## src/rtl/sdram_pkg.sv

```systemverilog
// Shared SDRAM controller definitions: command priority encoding, legal burst check
// and default burst/CAS limits used by both the command sequencer and the OE sequencer.
package sdram_pkg;

  localparam int unsigned DEF_MAX_BURST = 8;
  localparam int unsigned DEF_MAX_CAS   = 3;

  typedef enum logic [2:0] {
    CMD_NOP,
    CMD_READ,
    CMD_WRITE,
    CMD_PRE,
    CMD_REF
  } cmd_e;

  // Refresh beats precharge beats write beats read; losers are dropped entirely.
  function automatic cmd_e cmd_decode(input logic refresh, input logic precharge,
                                      input logic wr, input logic rd);
    cmd_e cmd;
    cmd = CMD_NOP;
    if (refresh)        cmd = CMD_REF;
    else if (precharge) cmd = CMD_PRE;
    else if (wr)        cmd = CMD_WRITE;
    else if (rd)        cmd = CMD_READ;
    return cmd;
  endfunction

  function automatic logic burst_legal(input int unsigned len, input int unsigned max_burst);
    return (len != 0) && ((len & (len - 1)) == 0) && (len <= max_burst);
  endfunction

endpackage

```

## src/rtl/oe_beat_counter.sv

```systemverilog
// Beat counter shared by the write and read strobe paths: loads a length (or enters
// open-ended page mode) and reports a registered active flag while beats remain.
module oe_beat_counter #(
  parameter int unsigned LEN_W = 5
) (
  input  logic             clk,
  input  logic             reset,
  input  logic             i_load,
  input  logic [LEN_W-1:0] i_len,
  input  logic             i_page,
  input  logic             i_clear,
  input  logic             i_term,
  output logic             o_active
);

  logic [LEN_W-1:0] r_cnt;
  logic [LEN_W-1:0] w_cnt_nxt;
  logic             r_page;
  logic             w_page_nxt;
  logic             r_active;
  logic             w_active_nxt;

  // Clear wins over a load; a load wins over a page-only terminate.
  always_comb begin
    w_cnt_nxt  = r_cnt;
    w_page_nxt = r_page;
    if (i_clear) begin
      w_cnt_nxt  = '0;
      w_page_nxt = 1'b0;
    end else if (i_load) begin
      w_page_nxt = i_page;
      w_cnt_nxt  = i_page ? '0 : i_len;
    end else begin
      if (i_term) w_page_nxt = 1'b0;
      if (r_cnt != '0) w_cnt_nxt = r_cnt - LEN_W'(1);
    end
    w_active_nxt = w_page_nxt || (w_cnt_nxt != '0);
  end

  always_ff @(posedge clk) begin
    if (reset) begin
      r_cnt    <= '0;
      r_page   <= 1'b0;
      r_active <= 1'b0;
    end else begin
      r_cnt    <= w_cnt_nxt;
      r_page   <= w_page_nxt;
      r_active <= w_active_nxt;
    end
  end

  assign o_active = r_active;

endmodule

```

## src/rtl/sdram_oe_sequencer.sv

```systemverilog
// SDRAM data-path strobe sequencer: write oe/oe4, read data-valid and config error flag.
// Read strobe logic is built only when OE_SEQ_RD_VALID_EN is defined.
module sdram_oe_sequencer
  import sdram_pkg::*;
#(
  parameter int unsigned BURST_W   = 4,
  parameter int unsigned MAX_BURST = DEF_MAX_BURST,
  parameter int unsigned CAS_W     = 2,
  parameter int unsigned MAX_CAS   = DEF_MAX_CAS,
  parameter int unsigned WR_LAT    = 1,
  parameter int unsigned RD_PIPE   = 1
) (
  input  logic               clk0,
  input  logic               reset,
  input  logic               page_mod,
  input  logic               do_writea1,
  input  logic               do_reada,
  input  logic               do_preacharge,
  input  logic               do_refresh,
  input  logic [BURST_W-1:0] bur_len,
  input  logic [CAS_W-1:0]   cas_lat,
  output logic               oe,
  output logic               oe4,
  output logic               rd_valid,
  output logic               cfg_err
);

  localparam int unsigned LEN_W = BURST_W + 1;

  cmd_e             w_cmd;
  logic             w_any_cmd;
  logic             w_len_ok;
  logic             w_cfg_bad;
  logic [LEN_W-1:0] w_len;
  logic             r_cfg_err;
  logic             r_oe;

  assign w_cmd     = cmd_decode(do_refresh, do_preacharge, do_writea1, do_reada);
  assign w_any_cmd = do_refresh || do_preacharge || do_writea1 || do_reada;
  assign w_len_ok  = burst_legal(32'(bur_len), MAX_BURST);
  assign w_len     = w_len_ok ? LEN_W'(bur_len) : LEN_W'(1);

  // ---------------- write path ----------------
  logic             w_wr_start;
  logic             w_wr_clr;
  logic             w_wr_term;
  logic             w_wr_exit;
  logic             w_wr_exit_page;
  logic [LEN_W-1:0] w_wr_exit_len;
  logic             w_oe4;

  assign w_wr_start = (w_cmd == CMD_WRITE);
  assign w_wr_clr   = (w_cmd == CMD_REF) || (w_cmd == CMD_PRE);
  assign w_wr_term  = (w_cmd == CMD_READ);

  // The command cycle itself is the first start stage, so WR_LAT-1 registers remain.
  generate
    if (WR_LAT <= 1) begin : g_wr_direct
      assign w_wr_exit      = w_wr_start;
      assign w_wr_exit_page = page_mod;
      assign w_wr_exit_len  = w_len;
    end else begin : g_wr_pipe
      localparam int unsigned D = WR_LAT - 1;
      logic [D-1:0]     r_vld;
      logic [D-1:0]     r_page;
      logic [LEN_W-1:0] r_len [D];

      always_ff @(posedge clk0) begin
        if (reset || w_wr_clr) begin
          r_vld  <= '0;
          r_page <= '0;
          for (int i = 0; i < int'(D); i++) r_len[i] <= '0;
        end else begin
          r_vld[0]  <= w_wr_start;
          r_page[0] <= page_mod;
          r_len[0]  <= w_len;
          for (int i = 1; i < int'(D); i++) begin
            r_vld[i]  <= r_vld[i-1];
            r_page[i] <= r_page[i-1];
            r_len[i]  <= r_len[i-1];
          end
        end
      end

      assign w_wr_exit      = r_vld[D-1];
      assign w_wr_exit_page = r_page[D-1];
      assign w_wr_exit_len  = r_len[D-1];
    end
  endgenerate

  oe_beat_counter #(.LEN_W(LEN_W)) u_wr_cnt (
    .clk      (clk0),
    .reset    (reset),
    .i_load   (w_wr_exit),
    .i_len    (w_wr_exit_len),
    .i_page   (w_wr_exit_page),
    .i_clear  (w_wr_clr),
    .i_term   (w_wr_term),
    .o_active (w_oe4)
  );

`ifdef OE_SEQ_RD_VALID_EN
  // ---------------- read path ----------------
  localparam int unsigned RD_D  = MAX_CAS + RD_PIPE;
  localparam int unsigned TAP_W = $clog2(RD_D + 1);

  logic             w_cas_ok;
  logic [CAS_W-1:0] w_cas_eff;
  logic [TAP_W-1:0] w_tap;
  logic             w_rd_ld;
  logic             w_rd_tm;
  logic             w_rd_ins;
  logic             w_ins_now;
  logic [RD_D-1:0]  r_rd_ld, w_rd_ld_nxt;
  logic [RD_D-1:0]  r_rd_tm, w_rd_tm_nxt;
  logic [RD_D-1:0]  r_rd_pg, w_rd_pg_nxt;
  logic [LEN_W-1:0] r_rd_len [RD_D];
  logic [LEN_W-1:0] w_rd_len_nxt [RD_D];
  logic             w_fire_ld;
  logic             w_fire_tm;
  logic             w_fire_pg;
  logic [LEN_W-1:0] w_fire_len;
  logic             w_rd_active;

  assign w_cas_ok  = (cas_lat != '0) && (32'(cas_lat) <= MAX_CAS);
  assign w_cfg_bad = !w_len_ok || !w_cas_ok;
  assign w_cas_eff = w_cas_ok ? cas_lat : CAS_W'(MAX_CAS);
  assign w_tap     = TAP_W'(w_cas_eff) + TAP_W'(RD_PIPE) - TAP_W'(1);
  assign w_rd_ld   = (w_cmd == CMD_READ);
  assign w_rd_tm   = (w_cmd inside {CMD_REF, CMD_PRE, CMD_WRITE});
  assign w_rd_ins  = w_rd_ld || w_rd_tm;
  assign w_ins_now = w_rd_ins && (w_tap == '0);

  // Slot j fires j edges from now; a command is dropped straight into its own tap slot.
  always_comb begin
    w_rd_ld_nxt = r_rd_ld >> 1;
    w_rd_tm_nxt = r_rd_tm >> 1;
    w_rd_pg_nxt = r_rd_pg >> 1;
    for (int j = 0; j < int'(RD_D) - 1; j++) w_rd_len_nxt[j] = r_rd_len[j+1];
    w_rd_len_nxt[RD_D-1] = '0;
    for (int j = 0; j < int'(RD_D); j++) begin
      if (w_rd_ins && (w_tap == TAP_W'(j + 1))) begin
        w_rd_ld_nxt[j]  = w_rd_ld;
        w_rd_tm_nxt[j]  = w_rd_tm;
        w_rd_pg_nxt[j]  = page_mod;
        w_rd_len_nxt[j] = w_len;
      end
    end
  end

  always_ff @(posedge clk0) begin
    if (reset) begin
      r_rd_ld <= '0;
      r_rd_tm <= '0;
      r_rd_pg <= '0;
      for (int j = 0; j < int'(RD_D); j++) r_rd_len[j] <= '0;
    end else begin
      r_rd_ld <= w_rd_ld_nxt;
      r_rd_tm <= w_rd_tm_nxt;
      r_rd_pg <= w_rd_pg_nxt;
      for (int j = 0; j < int'(RD_D); j++) r_rd_len[j] <= w_rd_len_nxt[j];
    end
  end

  assign w_fire_ld  = w_ins_now ? w_rd_ld  : r_rd_ld[0];
  assign w_fire_tm  = w_ins_now ? w_rd_tm  : r_rd_tm[0];
  assign w_fire_pg  = w_ins_now ? page_mod : r_rd_pg[0];
  assign w_fire_len = w_ins_now ? w_len    : r_rd_len[0];

  oe_beat_counter #(.LEN_W(LEN_W)) u_rd_cnt (
    .clk      (clk0),
    .reset    (reset),
    .i_load   (w_fire_ld),
    .i_len    (w_fire_len),
    .i_page   (w_fire_pg),
    .i_clear  (w_fire_tm),
    .i_term   (1'b0),
    .o_active (w_rd_active)
  );

  assign rd_valid = w_rd_active;
`else
  logic w_unused_rd;

  assign w_cfg_bad   = !w_len_ok;
  assign w_unused_rd = ^{cas_lat, 32'(MAX_CAS), 32'(RD_PIPE)};
  assign rd_valid    = 1'b0;
`endif

  always_ff @(posedge clk0) begin
    if (reset) begin
      r_oe      <= 1'b0;
      r_cfg_err <= 1'b0;
    end else begin
      r_oe <= w_oe4;
      if (w_any_cmd && w_cfg_bad) r_cfg_err <= 1'b1;
    end
  end

  assign oe4     = w_oe4;
  assign oe      = r_oe;
  assign cfg_err = r_cfg_err;

endmodule
```

## config.mk

```make
export PLATFORM = asap7
export DESIGN_NAME = sdram_oe_sequencer
export DESIGN_NICKNAME = d
export VERILOG_FILES = /design/src/rtl/sdram_pkg.sv /design/src/rtl/oe_beat_counter.sv /design/src/rtl/sdram_oe_sequencer.sv
export SDC_FILE = /design/constraint.sdc
export NUM_CORES = 1
export LEC_CHECK = 0
export BUFFER_PORTS_ARGS = -buffer_cell BUFx2_ASAP7_75t_R
export CAP_MARGIN = 20
export CORE_UTILIZATION = 40
export CORNER = TC
export DETAILED_ROUTE_END_ITERATION = 6
export HOLD_SLACK_MARGIN = 5.0
export SYNTH_ARGS = -nofsm -noshare
export SYNTH_HDL_FRONTEND = slang
export SYNTH_HIERARCHICAL = 1
export SYNTH_MINIMUM_KEEP_SIZE = 0
export SYNTH_SLANG_ARGS = --single-unit
```

## constraint.sdc

```tcl
# times in ps, capacitances in fF
create_clock -name clk0 -period 260 [get_ports clk0]
set_input_delay 13 -clock clk0 [delete_from_list [all_inputs] [get_ports clk0]]
set_output_delay 13 -clock clk0 [all_outputs]
set_load 1 [all_outputs]
```

==> reports/qor.log <==
[floorplanning] die area 45.3 um2
[sta] total count of hold-check failures in the final report 0
[place] final weighted congestion in routability-driven placement 0.479
[clock_network] total number of H-tree levels 1
[sta] final setup TNS 0 ps
[sta] slew at the pin with the worst max-slew slack 57.4 ps
[worst_setup_path] slowest library cell on the worst path DFFHQNx1_ASAP7_75t_R
[yosys] most used flip-flop cell after synthesis DFFHQNx1_ASAP7_75t_R
[place] post-detailed-placement half-perimeter wirelength 119 um
[clock_network] buffers inserted during post-CTS setup optimization 0
[final_layout] area of the multi-input gates 4.90 um2
[yosys] mean post-synth cell area 0.109 um2
[final_layout] sequential cell area 2.62 um2
[power] Power Dens Cells 7980 nW/um2
[worst_setup_path] reg2reg start u_wr_cnt/r_cnt[0]
[clock_network] number of resized instances in the post-cts repair step 0
[clock_network] root buffer cell BUFx2_ASAP7_75t_R
[sta] Finish-stage setup viols 0
[final_layout] layout cell share with drive strength beyond 1 34.7%
[worst_hold_path] Hold Crit Class input port to flip-flop
[final_layout] Inserted Diodes 0
[sta] unrepaired setup endpoints after global routing false
[sta] maximum operating frequency 4400 MHz
[floorplanning] horizontal extent of the die 6.73 um
[clock_network] Worst-Skew Late Latency 39 ps
[worst_hold_path] worst hold path stage count 3
[yosys] proportion of synthesized chip area in sequential cells 29.3%
[global_routing] via count of the first global-routing pass 698
[drt] drt via density 5.22
[yosys] cells taking the most area after synthesis DFFHQNx1_ASAP7_75t_R, OR4x1_ASAP7_75t_R, NOR2x1_ASAP7_75t_R
[power] Leak Pwr 9.39 nW
[clock_network] CTS Buf Count 3
[global_routing] largest net degree at the start of global routing 14
[yosys] synthesized netlist cell count 82
[sta] least setup slack across all paths after layout 32.6 ps
[worst_setup_path] CP required 287 ps
[worst_setup_path] Crit Path Class flip-flop to flip-flop
[worst_setup_path] setup slack, reg-to-reg 33 ps
[worst_setup_path] critical path's top delay family simple AND/OR/NAND/NOR gates
[final_layout] net count reported at finish 112
[drt] drt drc 0
[yosys] Yosys reg bits 9
[status] status complete, no violations
[floorplanning] Chip Height 6.73 um
[sta] Slew Viols, Final 0
[clock_network] Max clock buf depth 2
[global_routing] global-route wire length before repair 259 um
[yosys] area leader, netlist DFFHQNx1_ASAP7_75t_R
[drt] total wire length after detailed routing 146 um
[worst_setup_path] largest incremental delay on the critical path 67 ps
[final_layout] number of fill cells 130
[clock_network] total clock sinks 9
[drt] WL/cell 1.11 um
[worst_setup_path] capture point of the critical path u_wr_cnt/o_active
[worst_setup_path] length in cells of the worst reg-to-reg path 5
[drt] drt first-iter violations 15
[yosys] Synth async-reset ratio 0%
[worst_setup_path] instance count on the critical path 5
[floorplanning] core area 21.6 um2
[yosys] most frequent cells after synthesis INVx1_ASAP7_75t_R, DFFHQNx1_ASAP7_75t_R, NOR2x1_ASAP7_75t_R, OR4x1_ASAP7_75t_R, OR3x1_ASAP7_75t_R
[drt] post-route antenna net violation count 0
[sta] final critical-path share of the clock period 87.5%
[clock_network] number of hold buffers added after cts 1
[worst_setup_path] CP startpoint u_wr_cnt/r_cnt[0]
[floorplanning] Initial Utilization 41.5%
[sta] max_slew headroom 82.1%
[sta] Max Clock Skew 2.19 ps
[sta] min Tclk post-route 227 ps
[yosys] Synth Cell Area 8.95 um2
[drt] number of vias in the routed layout 689
[clock_network] CTS tree done
[yosys] most frequent cell after synthesis INVx1_ASAP7_75t_R
[yosys] distinct cell type count after synthesis 24
[global_routing] Congestion Overflow GR 0
[floorplanning] row cnt 17
[place] input/output buffers 13
[yosys] area fraction of the dominant cell type after synthesis 29.3%
[worst_setup_path] Crit Path Max Fanout 5
[worst_setup_path] kind of launch point of the worst setup path flip-flop
[run] max-cap violation count 0
[floorplanning] top-level I/O count 17
[yosys] total number of yosys warnings 33
[global_routing] global-route total usage across every layer 4.57%
[place] worst slack after detailed placement 19.5 ps
[power] maximum resistive drop on vdd 3.09 mV
[worst_setup_path] Worst Setup End Kind flip-flop
[worst_setup_path] Cell Chain, Critical Path AND3x2 -> OR4x1 -> OA211x2 -> AND5x1 -> AOI21x1
[final_layout] final standard cell utilization of the core 50.8%
[clock_network] clock slew at the register clock pins of the worst setup and hold paths 17 ps
[worst_setup_path] CP arrival 255 ps
[drt] first-pass detailed-route iteration total 2
[worst_setup_path] total buffers and inverters traversed by the critical path 0
[worst_setup_path] R2R Path End u_wr_cnt/o_active
[final_layout] Area growth, synth to finish 22.3%
==> through the flow <==
stage	power, mW	cells	cell area [um2]	hold slack [ps]
2_1_floorplan	0.0548	83	9.00	26.1
3_3_place_gp	0.0588	127	10.6	42.1
3_5_place_dp	0.0589	127	10.6	42.3
4_1_cts	0.0878	132	10.9	13.7
5_1_grt	0.0898	132	10.9	15.3
6_report	0.0873	132	10.9	14.6
==> registers in the layout (all words and copies together) (netlist names) <==
name	cells
cfg_err	1
u_wr_cnt/o_active	1
u_wr_cnt/r_page	1
oe	1
u_wr_cnt/r_cnt	5
==> per-layer routing <==
layer,track usage (%),routed length [um]
M6,0,0
M4,2.04,15
M2,8.17,51
M7,0,0
M3,9.30,71
M5,2.89,9
==> power by group <==
| part | switching [mW] | internal [mW] |
|---|---|---|
| registers | 0.000433 | 0.0420 |
| logic | 0.00802 | 0.00722 |
| clock network | 0.0141 | 0.0155 |
==> cell usage in the layout, fill, tap and decap left out, drive strengths merged <==
master | Yosys | final
AND2 | 3 | 3
AND3 | 5 | 5
AND5 | 2 | 2
AO21 | 2 | 2
AOI21 | 2 | 2
AOI211 | 2 | 2
BUF | 5 | 20
DFFHQN | 9 | 9
INV | 19 | 19
NAND2 | 3 | 3
NOR2 | 9 | 9
OA21 | 1 | 1
OA211 | 2 | 2
OR2 | 2 | 2
OR3 | 4 | 4
OR4 | 9 | 9
OR5 | 1 | 1
TIELO | 1 | 2
XOR2 | 1 | 1
==> area by class of cell <==
type,instances,area share [%]
well taps,34,9.05
clock buffers,4,2.66
tie cells,2,0.799
flip-flops and latches,9,24.0
repair buffers,16,10.9
inverters,19,7.86
multi-input cells,48,44.7
==> worst min path at each step <==
stage | endpoint | start | slack, ps
6_report | u_wr_cnt/o_active | reset | 15
5_1_grt | u_wr_cnt/o_active | reset | 15
4_1_cts | u_wr_cnt/o_active | reset | 14
3_5_place_dp | u_wr_cnt/o_active | reset | 42
3_3_place_gp | u_wr_cnt/o_active | reset | 42
2_1_floorplan | oe | reset | 26
==> worst min-delay path: stages <==
cell	delay, ps
BUFx2_ASAP7_75t_R	13
BUFx2_ASAP7_75t_R	28
AOI21x1_ASAP7_75t_R	12
==> cells by family after synthesis <==
| group | after synthesis | synth area share (%) |
|---|---|---|
| AND/OR/NAND/NOR | 38 | 40.7 |
| flip-flops | 9 | 29.3 |
| XOR/XNOR | 1 | 1.79 |
| buffers and inverters | 24 | 15.5 |
| AO/OA/AOI/OAI | 9 | 12.2 |
| other | 1 | 0.489 |
Power figures use the tool's default switching activity.
